**src/rtl/hdmi_controller_tmds_period_sequencer.sv**
```systemverilog
// TMDS period sequencer: builds the three TMDS channel words and the clock
// lane word each pixel clock. Video is delayed 10 cycles so the live DE can
// look ahead and schedule the preamble and leading guard band.
module hdmi_controller_tmds_period_sequencer #(
    parameter int unsigned HDMI_MODE = 1,
    parameter int unsigned MIN_CTRL  = 12
) (
    input  logic              pixel_clk,
    input  logic              rest,
    input  logic              hsync_in,
    input  logic              vsync_in,
    input  logic              de_in,
    input  logic [2:0][9:0]   video_in,
    output logic [3:0][9:0]   data,
    output logic              video_active,
    output logic              preamble_skip
);

    localparam logic [9:0] TOK_00     = 10'b1101010100;
    localparam logic [9:0] TOK_01     = 10'b0010101011;
    localparam logic [9:0] TOK_10     = 10'b0101010100;
    localparam logic [9:0] TOK_11     = 10'b1010101011;
    localparam logic [9:0] GUARD_CH02 = 10'b1011001100;
    localparam logic [9:0] GUARD_CH1  = 10'b0100110011;
    localparam logic [9:0] CLK_WORD   = 10'b0000011111;
    localparam logic       HDMI_EN    = (HDMI_MODE != 0);
    localparam logic [3:0] MIN_CTRL_C = 4'(MIN_CTRL);

    typedef enum logic [1:0] {
        S_CTRL,
        S_PRE,
        S_GUARD,
        S_VIDEO
    } state_t;

    function automatic logic [9:0] ctrl_token(input logic c1, input logic c0);
        logic [9:0] tok;
        case ({c1, c0})
            2'b00:   tok = TOK_00;
            2'b01:   tok = TOK_01;
            2'b10:   tok = TOK_10;
            default: tok = TOK_11;
        endcase
        return tok;
    endfunction

    // Delay line: index 0 is the youngest stage, index 9 the oldest.
    logic [9:0]           dly_h_q, dly_h_d;
    logic [9:0]           dly_v_q, dly_v_d;
    logic [9:0]           dly_de_q, dly_de_d;
    logic [9:0][2:0][9:0] dly_vid_q, dly_vid_d;

    logic [3:0]           ctrl_cnt_q, ctrl_cnt_d;
    state_t               state_q, state_d;
    logic [2:0]           phase_q, phase_d;
    logic [2:0][9:0]      lane_q, lane_d;
    logic                 video_active_q, video_active_d;
    logic                 skip_q, skip_d;

    logic                 de_rise;
    logic                 rise_legal;

    // Stage 0 of the DE delay line doubles as the previous-cycle DE for rise detection.
    assign de_rise    = de_in & ~dly_de_q[0];
    assign rise_legal = HDMI_EN & (ctrl_cnt_q >= MIN_CTRL_C);

    // Shift the sync/DE/video stream and track consecutive DE-low cycles.
    always_comb begin
        dly_h_d   = {dly_h_q[8:0], hsync_in};
        dly_v_d   = {dly_v_q[8:0], vsync_in};
        dly_de_d  = {dly_de_q[8:0], de_in};
        dly_vid_d = {dly_vid_q[8:0], video_in};
        if (de_in) begin
            ctrl_cnt_d = '0;
        end else if (ctrl_cnt_q == 4'd15) begin
            ctrl_cnt_d = ctrl_cnt_q;
        end else begin
            ctrl_cnt_d = ctrl_cnt_q + 4'd1;
        end
    end

    // Period FSM: state_q always describes the words currently on data.
    always_comb begin
        state_d = state_q;
        phase_d = phase_q;
        skip_d  = 1'b0;
        case (state_q)
            S_CTRL: begin
                if (de_rise) begin
                    if (rise_legal) begin
                        state_d = S_PRE;
                        phase_d = '0;
                    end else begin
                        skip_d = HDMI_EN;
                    end
                end
            end
            S_PRE: begin
                skip_d = de_rise;
                if (phase_q == 3'd7) begin
                    state_d = S_GUARD;
                    phase_d = '0;
                end else begin
                    phase_d = phase_q + 3'd1;
                end
            end
            S_GUARD: begin
                skip_d = de_rise;
                if (phase_q == 3'd1) begin
                    state_d = S_VIDEO;
                    phase_d = '0;
                end else begin
                    phase_d = phase_q + 3'd1;
                end
            end
            S_VIDEO: begin
                skip_d = de_rise;
                if (!dly_de_q[9]) begin
                    state_d = S_CTRL;
                end
            end
            default: begin
                state_d = S_CTRL;
                phase_d = '0;
            end
        endcase
    end

    // Lane word selection is driven from the next state so the registered
    // words and the registered state describe the same output cycle.
    always_comb begin
        video_active_d = dly_de_q[9];
        lane_d[0]      = ctrl_token(dly_v_q[9], dly_h_q[9]);
        lane_d[1]      = TOK_00;
        lane_d[2]      = TOK_00;
        case (state_d)
            S_PRE: begin
                lane_d[1] = TOK_01;
            end
            S_GUARD: begin
                lane_d[0] = GUARD_CH02;
                lane_d[1] = GUARD_CH1;
                lane_d[2] = GUARD_CH02;
            end
            default: begin
                if (dly_de_q[9]) begin
                    lane_d = dly_vid_q[9];
                end
            end
        endcase
    end

    // State, delay line and output registers with synchronous reset.
    always_ff @(posedge pixel_clk) begin
        if (rest) begin
            dly_h_q        <= '0;
            dly_v_q        <= '0;
            dly_de_q       <= '0;
            dly_vid_q      <= '0;
            ctrl_cnt_q     <= '0;
            state_q        <= S_CTRL;
            phase_q        <= '0;
            lane_q         <= {TOK_00, TOK_00, TOK_00};
            video_active_q <= 1'b0;
            skip_q         <= 1'b0;
        end else begin
            dly_h_q        <= dly_h_d;
            dly_v_q        <= dly_v_d;
            dly_de_q       <= dly_de_d;
            dly_vid_q      <= dly_vid_d;
            ctrl_cnt_q     <= ctrl_cnt_d;
            state_q        <= state_d;
            phase_q        <= phase_d;
            lane_q         <= lane_d;
            video_active_q <= video_active_d;
            skip_q         <= skip_d;
        end
    end

    assign data          = {CLK_WORD, lane_q};
    assign video_active  = video_active_q;
    assign preamble_skip = skip_q;

endmodule

```
**config.mk**
```make
export PLATFORM = asap7
export DESIGN_NAME = hdmi_controller_tmds_period_sequencer
export DESIGN_NICKNAME = d
export VERILOG_FILES = /design/src/rtl/hdmi_controller_tmds_period_sequencer.sv
export SDC_FILE = /design/constraint.sdc
export NUM_CORES = 1
export LEC_CHECK = 0
export BUFFER_PORTS_ARGS = -buffer_cell BUFx2_ASAP7_75t_R
export CAP_MARGIN = 40
export CORE_ASPECT_RATIO = 0.8
export CORE_UTILIZATION = 56
export CORNER = TC
export CTS_BUF_LIST = BUFx4_ASAP7_75t_R BUFx8_ASAP7_75t_R
export CTS_CLUSTER_DIAMETER = 5
export DETAILED_ROUTE_END_ITERATION = 10
export PLACE_DENSITY = 0.79
export SLEW_MARGIN = 5
export SYNTH_ARGS = -nofsm -noshare
export SYNTH_HDL_FRONTEND = slang
export SYNTH_SLANG_ARGS = --single-unit
```
**constraint.sdc**
```tcl
# times in ps, capacitances in fF
create_clock -name pixel_clk -period 290 [get_ports pixel_clk]
set_clock_uncertainty 20 [all_clocks]
set_input_delay 14.5 -clock pixel_clk [delete_from_list [all_inputs] [get_ports pixel_clk]]
set_output_delay 14.5 -clock pixel_clk [all_outputs]
set_load 1 [all_outputs]
```
==> results.yml, run 1 <==
critical_path:
  timing.critical_path.slowest_cell_delay_ps: 71
  r2r.worst_path.cells: 6
  setup.worst_path.end_class: "flop"
  regToRegStartpoint: "state_q[1]"
  cp_data_arrival_time_ps: 371
  critical_path_required_ps: 360
  cp_max_fo: 6
  timing.critical_path.from_type: "flop"
  worst_setup_path_startpoint: "state_q[1]"
  path_cells: "INVx2 > OR3x1 > OA211x2 > OR3x1 > OA211x2 > AO21x2"
  r2r_endpoint: "data[8]"
  family_with_the_most_delay_on_the_worst_path: "compound AO/OA/AOI/OAI gates"
  slowest_cp_cell: "DFFHQNx2"
  ff2ff_setup_slack_ps: -10
  worstPathBufferInverterCount: 1
  critical_path_class: "reg -> reg"
synth:
  synthDistinctLibCells: 31
  synth-seq-area-share_pct: 69.78
  syn_area_um2: 155.0
  yosys-top-cells-area: "DFFHQNx1, NOR2x1, BUFx2"
  synth-warning-count: 1
  fraction_of_synthesized_cell_area_taken_by_the_top_area_cell_type_pct: 69.78
  synth_top_cell_by_area: "DFFHQNx1"
  syn_avg_cell_area_um2: 0.1691
  syn-instance-count: 917
  synth-seq-cells: 371
floorplan:
  die_area_um2: 347.8
  floorplan.initialDensity_pct: 57.25
  row_count: 54
  die_x_um: 20.60
  core-area_um2: 270.8
  dieHeight_um: 16.88
  floorplan.io_pins: 77
clocking:
  clock_path_buffers: 3
  tritoncts: "done"
  cts_root_buf: "BUFx4"
  clock_tree.htree_level_count: 2
  clkSinkCount: 371
  cts_made_buffers: 40
  worst_setup_hold_path_clk_slew_ps: 16
  clkLatencyLatePin_ps: 97
min_path:
  hp-start: "rest"
  min_delay_worst_endpoint: "data[23]"
  timing.hold.worst.class: "in -> reg"
  hold_path_depth: 7
job:
  max_cap_violations: 0
place:
  gpl_congestion: 0.5369
  placed_area_um2: 160.9
  placement.io_buffers: 66
  place.detailed.hpwl_um: 815.6
sta:
  timing.final.crit_share_pct: 103.5
  timing.final.crit_period_ps: 300.2
  fin_worst_hold_slack_ps: 7.529
  setup_viol_count_final: 14
  slew_violations: 73
  finalHoldViolations: 0
  final.setup.tns_ps: -86.33
  final_critical_path_setup_slack_ps: -10.17
  grt_setup_unrepaired: "yes"
  fmaxAchievable_mhz: 3331
  timing.slew.headroom_pct: -12.69
  tightestPinTransition_ps: 360.6
global_routing:
  grt_use_total_pct: 6.800
  pin_count_of_the_biggest_net_entering_global_routing: 153
  via_count_of_the_first_global_routing_pass: 7158
  grt_first_pass_wirelength_mm: 3.168
  grt.overflow.total: 0
cells_and_area:
  multi_input_gate_area_um2: 40.05
  fillerInstances: 1039
  area_growth_pct: 20.64
  post-route-cell-area_um2: 187.0
  insertedDiodeCount: 0
  post_route_cells_drive_above_1_share_pct: 35.06
  register_area_um2: 108.2
  design.final.nets: 1242
drt:
  drc: 0
  vias: 7232
  m2_length_um: 742
  top_signal_layer_used: "M5"
  route.antenna.remaining_nets: 0
  wl_m3_um: 917
  drt_wl_total_mm: 1.886
  length_of_the_first_detailed_routing_pass_in_iterations: 3
  vias_per_std_cell: 5.385
  first_iter_violations: 242
  route.detailed.wl_per_inst_um: 1.404
  m4_wirelength_um: 151
power:
  irDropWorstVdd_mv: 4.840
  power_per_cell_area_nw_per_um2: 15180
  leakage_nw: 157.7
outcome:
  violations: "slew limit, setup timing"
  run_status: "finished, violations left"
## layout by cell type (no fill, tap or decap), types with 8 or more instances in the layout
master,instances
AND2x2,34
BUFx8,45
BUFx2,268
NAND2x1,8
OA211x2,9
INVx1,53
OR3x1,16
NOR2x1,303
DFFHQNx1,370
BUFx4,20
BUFx3,25
AND3x1,9
## cells by family (layout without fill, tap and decap cells)
kind of cell    Yosys count  after routing  synth area share (%)
compound gates           42             43                 3.094
xor+xnor                  3              4                0.3103
buf+inv                 113            421                 4.561
flops                   371            371                 69.78
other cells               2             10               0.05642
simple gates            386            386                 22.20
## timing repair
item                                    4_1_cts  5_1_grt
resized for setup                             1        1
endpoints found under the setup margin       19       22
endpoints found under the hold margin       321        1
hold buffers                                202        1
cloned                                        1        1
setup buffers                                 4        2
pin swaps                                     6       11
## worst max path at each step
stage,slack [ps],cells after the start,end
floorplan,-11,8,data[6]
CTS,-4,6,data[0]
global placement,-0.8,6,data[0]
global route,-11,7,data[27]
finish,-10,6,data[8]
detailed placement,-7,6,data[0]
## area by class of cell
type / instances / area share (%)
flip-flops and latches: 371 / 57.85
tie cells: 10 / 0.2338
clock inverters: 6 / 0.3897
well taps: 108 / 1.684
multi-input cells: 433 / 21.41
clock buffers: 64 / 5.207
inverters: 55 / 1.302
repair buffers: 296 / 11.93
## synthesized netlist by cell type
cell type	number
INVx2	1
XOR2x2	1
AND3x1	9
NAND2x1	8
AND2x2	34
OR2x2	2
AND5x1	1
OAI22x1	3
AO21x2	4
AOI21x1	5
XNOR2x2	2
BUFx2	51
NOR2x1	304
AO22x1	1
AND2x4	2
OA211x2	9
BUFx6f	5
OA21x2	6
AOI211x1	2
INVx1	54
OR3x1	16
DFFHQNx1	371
AO21x1	6
BUFx4f	1
OAI21x1	6
BUFx3	1
OR4x1	3
NAND3x1	6
TIELOx1	1
OR2x4	1
TIEHIx1	1
## sequential cells by signal (all words and copies together), names as in the netlist
name and count:
ctrl_cnt_q 4, data 30, dly_de_q 10, dly_h_q 10
dly_v_q 10, dly_vid_d 270, dly_vid_q 30, phase_q 3
preamble_skip 1, state_q 2, video_active 1
## per-layer routing
| metal | global-route usage [%] | up-vias |
|---|---|---|
| M7 | 0 | - |
| M6 | 0 | 0 |
| M5 | 2.299 | 0 |
| M4 | 2.525 | 85 |
| M3 | 14.14 | 293 |
| M2 | 14.30 | 3524 |
| M1 | - | 3330 |
## through the flow
stage	utilization [%]	worst slack, ps	cells	total power, W
final	69.06	-10.17	1343	0.002839
after global routing	69.06	-10.78	1343	0.002899
after CTS	68.93	-4.330	1339	0.002835
after detailed placement	59.41	-6.768	1062	0.001699
after global placement	59.41	-0.7635	1062	0.001698
after floorplan	-	-11.47	925	0.001691
## tightest hold or removal path, stage by stage
cell and delay (ps):
BUFx2 13, BUFx2 16, BUFx2 16, BUFx8 21, BUFx2 17, BUFx2 27
AOI21x1 11
## power by group
part           leakage (nW)  internal, W  switching (W)  total, W
Sequential             81.7      0.00155      0.0000121   0.00156
Combinational          62.5    0.0000723      0.0000738  0.000146
Clock                  13.5     0.000640       0.000493   0.00113
Power figures use the tool's default switching activity.
==> run 2: changes to the inputs <==
CORE_UTILIZATION = 59   (was 56)
CTS_BUF_LIST = unset   (was BUFx4_ASAP7_75t_R BUFx8_ASAP7_75t_R)
PLACE_DENSITY = 0.8   (was 0.79)
clock period = 340 ps   (was 290 ps; I/O delays follow)
==> run 2 against run 1 <==
  * The run now ends clean
  * Global-route usage is 0.49 points lower
  * Worst hold slack worse by 1.8 ps
  * Count of clock-buffer cells in the layout is 1 higher
  * First-iteration DRC count is 7.4% lower
  * Die area is 4.5% lower
  * Setup slack better by 24 ps
  * Core utilization is 1.6 points higher
  * Sequential share of layout area is 1.3 points higher
  * Critical endpoint is now data[3]
==> results.yml, run 2 (same netlist as run 1, synthesis figures left out) <==
cells_and_area:
  layout.cells.most_common_list: "DFFHQNx1, NOR2x1, BUFx2"
  design.final.nets: 1193
  insertedDiodeCount: 0
  layout_commonest_cell: "DFFHQNx1"
  area_growth_pct: 17.98
  max_reg_flops: 270
  fillerInstances: 1016
  post_route_cells_drive_above_1_share_pct: 32.01
  post-route-cell-area_um2: 182.9
critical_path:
  setup.worst_path.end_class: "flop"
  timing.critical_path.from_type: "flop"
  critical_path_required_ps: 402
  worst_setup_path_startpoint: "state_q[1]"
  regToRegStartpoint: "state_q[1]"
  critical_path_class: "reg -> reg"
  cp_max_fo: 18
  cp_data_arrival_time_ps: 388
place:
  place.detailed.hpwl_um: 833.8
  gpl_congestion: 0.5176
  placed_area_um2: 160.5
  placement.io_buffers: 66
sta:
  setup_viol_count_final: 0
  timing.final.crit_period_ps: 326.6
  finalHoldViolations: 0
  final.setup.tns_ps: 0
  slew_violations: 0
  fmaxAchievable_mhz: 3062
  timing.final.crit_share_pct: 96.06
  timing.slew.headroom_pct: 27.65
  tightestPinTransition_ps: 231.5
  grt_setup_unrepaired: "no"
drt:
  drc: 0
  route.detailed.wl_per_inst_um: 1.301
  length_of_the_first_detailed_routing_pass_in_iterations: 4
  drt_wl_total_mm: 1.678
  vias: 6927
  route.antenna.remaining_nets: 0
  first_iter_violations: 224
  vias_per_std_cell: 5.370
global_routing:
  via_count_of_the_first_global_routing_pass: 6715
  pin_count_of_the_biggest_net_entering_global_routing: 91
  grt_first_pass_wirelength_mm: 2.826
  grt.overflow.total: 0
  grt_use_total_pct: 6.311
clocking:
  worst_setup_hold_path_clk_slew_ps: 16
  cts_root_buf: "BUFx4"
  tritoncts: "done"
  clock_tree.htree_level_count: 2
  clkSinkCount: 371
  post-cts-setup-buffer-count: 0
  clock_path_buffers: 3
  cts_made_buffers: 39
  clkLatencyLatePin_ps: 94
floorplan:
  die_x_um: 20.12
  floorplan.initialDensity_pct: 59.89
  row_count: 53
  floorplan.io_pins: 77
  core-area_um2: 258.9
  die_area_um2: 332.0
  dieHeight_um: 16.50
min_path:
  timing.hold.worst.class: "in -> reg"
  hp-start: "video_in[25]"
outcome:
  run_status: "finished clean"
job:
  max_cap_violations: 0
power:
  irDropWorstVdd_mv: 3.993
  power_per_cell_area_nw_per_um2: 13030
  leakage_nw: 152.2
-- run 2: layer usage --
layer | global-route usage, % | wire length (um)
M2 | 13.16 | 671
M3 | 12.86 | 800
M4 | 2.767 | 139
M5 | 2.179 | 66
M6 | 0 | 0
M7 | 0 | 0
-- run 2: per-stage QoR --
stage	setup slack [ps]	power, W	hold WS, ps	std cells	util [%]
2_1_floorplan	26.82	0.001441	-7.307	925	-
3_3_place_gp	20.62	0.001445	16.62	1049	61.71
3_5_place_dp	14.55	0.001449	17.06	1051	62.00
4_1_cts	16.27	0.002391	0.4154	1289	70.63
5_1_grt	3.279	0.002436	0.4915	1290	70.66
6_report	13.39	0.002384	5.681	1290	70.66
-- run 2: final cells by class --
| class | instances | area [um2] | area share, % |
|---|---|---|---|
| clock buffer | 65 | 9.710 | 5.308 |
| clock inverter | 2 | 0.1750 | 0.09565 |
| inverter | 55 | 2.420 | 1.323 |
| multi-input combinational | 431 | 39.70 | 21.70 |
| sequential | 371 | 108.2 | 59.14 |
| tap | 106 | 3.091 | 1.690 |
| tie | 10 | 0.4374 | 0.2391 |
| timing repair buffer | 250 | 19.20 | 10.50 |
-- run 2: timing repair --
action,4_1_cts,5_1_grt
hold endpoints to repair,157,1
gates resized for setup,0,0
hold buffers,171,1
-- run 2: path summary, 6_finish.rpt --
kind                         end  slack, ps  depth (start not counted)
setup reg to reg         data[3]         13                          7
hold reg to reg   dly_vid_d[223]         21                          1
hold / removal     dly_vid_d[55]          6                          7
setup / recovery         data[3]         13                          7
-- run 2: worst max-delay path, stage by stage (launching register included) --
cell and delay (ps):
DFFHQNx1 78, INVx2 21, OR3x1 30, OA211x2 42, OA21x2 49, OR3x1 39, AOI21x1 12, BUFx2 23
-- run 2: where the power goes --
group          switching (W)  leakage, nW  total, W  internal [W]
clock network       0.000411         13.0  0.000943      0.000532
logic              0.0000577         57.5  0.000112     0.0000541
registers          0.0000102         81.7   0.00133       0.00132
total               0.000479          152   0.00238       0.00191
==> run 3: changes to the inputs <==
CORE_UTILIZATION = 25   (was 59)
PLACE_DENSITY = unset   (was 0.8)
==> run 3 against run 2 <==
  * Largest cell class unchanged
  * First-iteration DRC count is 28% higher
  * Count of clock-buffer cells in the layout is 25 lower
  * Final cell count is 8.1% higher
  * Critical path type unchanged
  * Clock power is 47% higher
  * Sequential cell count stayed put
  * Wire length is 11% higher
  * Combinational power hardly changed
  * Register-to-register slack hardly changed
  * Die area is 120% higher
  * Via count is 0.38% lower
  * Power is 19% higher
  * Maximum frequency is 0.30% lower
==> results.yml, run 3 (same netlist as run 1, synthesis figures left out) <==
critical_path:
  family_with_the_most_delay_on_the_worst_path: "compound AO/OA/AOI/OAI gates"
  timing.critical_path.from_type: "flop"
  worstPathBufferInverterCount: 2
  setup.worst_path.end_class: "flop"
  ff2ff_setup_slack_ps: 12
  critical_path_required_ps: 399
  critical_path_class: "reg -> reg"
  cp_data_arrival_time_ps: 387
  timing.critical_path.slowest_cell_delay_ps: 72
  slowest_cp_cell: "DFFHQNx1"
  path_cells: "INVx1 > AO22x1 > AO21x2 > OA21x2 > BUFx3 > OR3x1 > AO21x1"
  cp_max_fo: 16
place:
  placement.io_buffers: 66
  dp_slack_ps: 20.34
  place.detailed.hpwl_mm: 1.154
  gpl_congestion: 0.5035
clocking:
  clkSinkCount: 371
  cts_root_buf: "BUFx8"
  tritoncts: "done"
  cts_made_buffers: 34
  worst_setup_hold_path_clk_slew_ps: 14
  clkLatencyLatePin_ps: 93
  clock_path_buffers: 3
  clock_tree.htree_level_count: 2
  post-cts-setup-buffer-count: 0
sta:
  final_critical_path_setup_slack_ps: 12.41
  finalHoldViolations: 0
  timing.final.crit_share_pct: 96.35
  timing.slew.headroom_pct: 37.09
  setup_viol_count_final: 0
  grt_setup_unrepaired: "no"
  timing.final.crit_period_ps: 327.6
  tightestPinTransition_ps: 201.3
  final.setup.tns_ps: 0
  slew_violations: 0
  fmaxAchievable_mhz: 3053
global_routing:
  pin_count_of_the_biggest_net_entering_global_routing: 75
  grt_use_total_pct: 3.269
  grt_first_pass_wirelength_mm: 3.092
  via_count_of_the_first_global_routing_pass: 6810
  grt.overflow.total: 0
drt:
  drt_wl_total_mm: 1.855
  m4_wirelength_um: 133
  route.detailed.wl_per_inst_um: 1.331
  drc: 0
  length_of_the_first_detailed_routing_pass_in_iterations: 3
  route.antenna.remaining_nets: 0
  vias_per_std_cell: 4.951
  m2_length_um: 817
  vias: 6901
  wl_m3_um: 801
  first_iter_violations: 287
cells_and_area:
  post_route_cells_drive_above_1_share_pct: 32.41
  area_growth_pct: 24.85
  design.final.nets: 1198
  fillerInstances: 2493
  max_reg_flops: 270
  layout_commonest_cell: "DFFHQNx1"
  insertedDiodeCount: 0
  layout.cells.most_common_list: "DFFHQNx1, NOR2x1, BUFx2"
floorplan:
  die_x_um: 29.84
  row_count: 82
  die_area_um2: 724.4
  core-area_um2: 615.7
  floorplan.io_pins: 77
  floorplan.initialDensity_pct: 25.18
  dieHeight_um: 24.27
power:
  leakage_nw: 163.5
  irDropWorstVdd_mv: 3.932
  total_switching_power_w: 0.0006558
  power_report.internal_total_w: 0.002180
  clkPwrFrac_pct: 48.9
  comb_power_share_pct: 4.0
  sequentialPowerShare_pct: 47.1
  power_per_cell_area_nw_per_um2: 14650
  power.share.switching_pct: 23.13
min_path:
  timing.hold.worst.class: "in -> reg"
job:
  max_cap_violations: 0
outcome:
  run_status: "finished clean"
==> run 3: changes by cell type in the layout (fill, tap and decap cells not counted), sizes merged <==
| cell | delta |
|---|---|
| BUF | -15 |
| CKINVDC | +11 |
| INV | +8 |
==> run 3: path summary, 6_finish.rpt <==
kind                                      from        endpoint  cells after the start
worst max-delay path                state_q[0]        data[28]                      7
worst min-delay path                      rest  dly_vid_d[198]                      5
worst max register to register      state_q[0]        data[28]                      7
worst min register to register  dly_vid_d[257]  dly_vid_d[287]                      1
==> run 3: layout make-up <==
cell class | instances | area, um2 | area share [%]
tie | 10 | 0.4374 | 0.2260
clock buffer | 40 | 11.90 | 6.146
inverter | 55 | 2.435 | 1.258
clock inverter | 21 | 5.132 | 2.651
multi-input combinational | 431 | 39.70 | 20.51
timing repair buffer | 260 | 19.77 | 10.21
sequential | 371 | 108.2 | 55.89
tap | 206 | 6.007 | 3.103
==> run 3: power groups by stage <==
stage	combinational (W)	sequential, W	clock [W]
2_1_floorplan	0.0000702	0.00137	0
3_5_place_dp	0.0000817	0.00137	0
3_3_place_gp	0.0000807	0.00137	0
6_report	0.000113	0.00134	0.00139
5_1_grt	0.000119	0.00133	0.00145
4_1_cts	0.000113	0.00134	0.00141
==> run 3: timing repair <==
| item | in CTS | in global routing |
|---|---|---|
| hold buffers | 169 | 0 |
| endpoints found under the hold margin | 285 | 0 |
| endpoints found under the setup margin | 0 | 1 |
| gates resized for setup | 0 | 1 |
==> run 3: per-stage QoR <==
step | power [W] | std cells | hold WS (ps) | utilization [%] | cell area (um2)
after floorplan | 0.001441 | 925 | -7.307 | - | 155.4
after global placement | 0.001453 | 1164 | 17.38 | 26.67 | 164.2
after detailed placement | 0.001454 | 1164 | 18.08 | 26.67 | 164.2
after CTS | 0.002859 | 1394 | 0.4463 | 31.44 | 193.6
after global routing | 0.002905 | 1394 | 2.708 | 31.44 | 193.6
final | 0.002836 | 1394 | 4.689 | 31.44 | 193.6
==> run 3: routing by layer <==
| metal | vias up | global-route usage [%] | share of wire (%) |
|---|---|---|---|
| M5 | 0 | 1.596 | 5.6 |
| M1 | 3238 | - | - |
| M6 | 0 | 0 | 0 |
| M3 | 218 | 5.930 | 43 |
| M7 | - | 0 | 0 |
| M4 | 90 | 1.348 | 7.2 |
| M2 | 3355 | 7.293 | 44 |
==> run 3: tightest hold or removal path, stage by stage <==
cell and delay (ps):
BUFx2 13, BUFx2 16, BUFx8 23, BUFx6f 31, NOR2x1 19
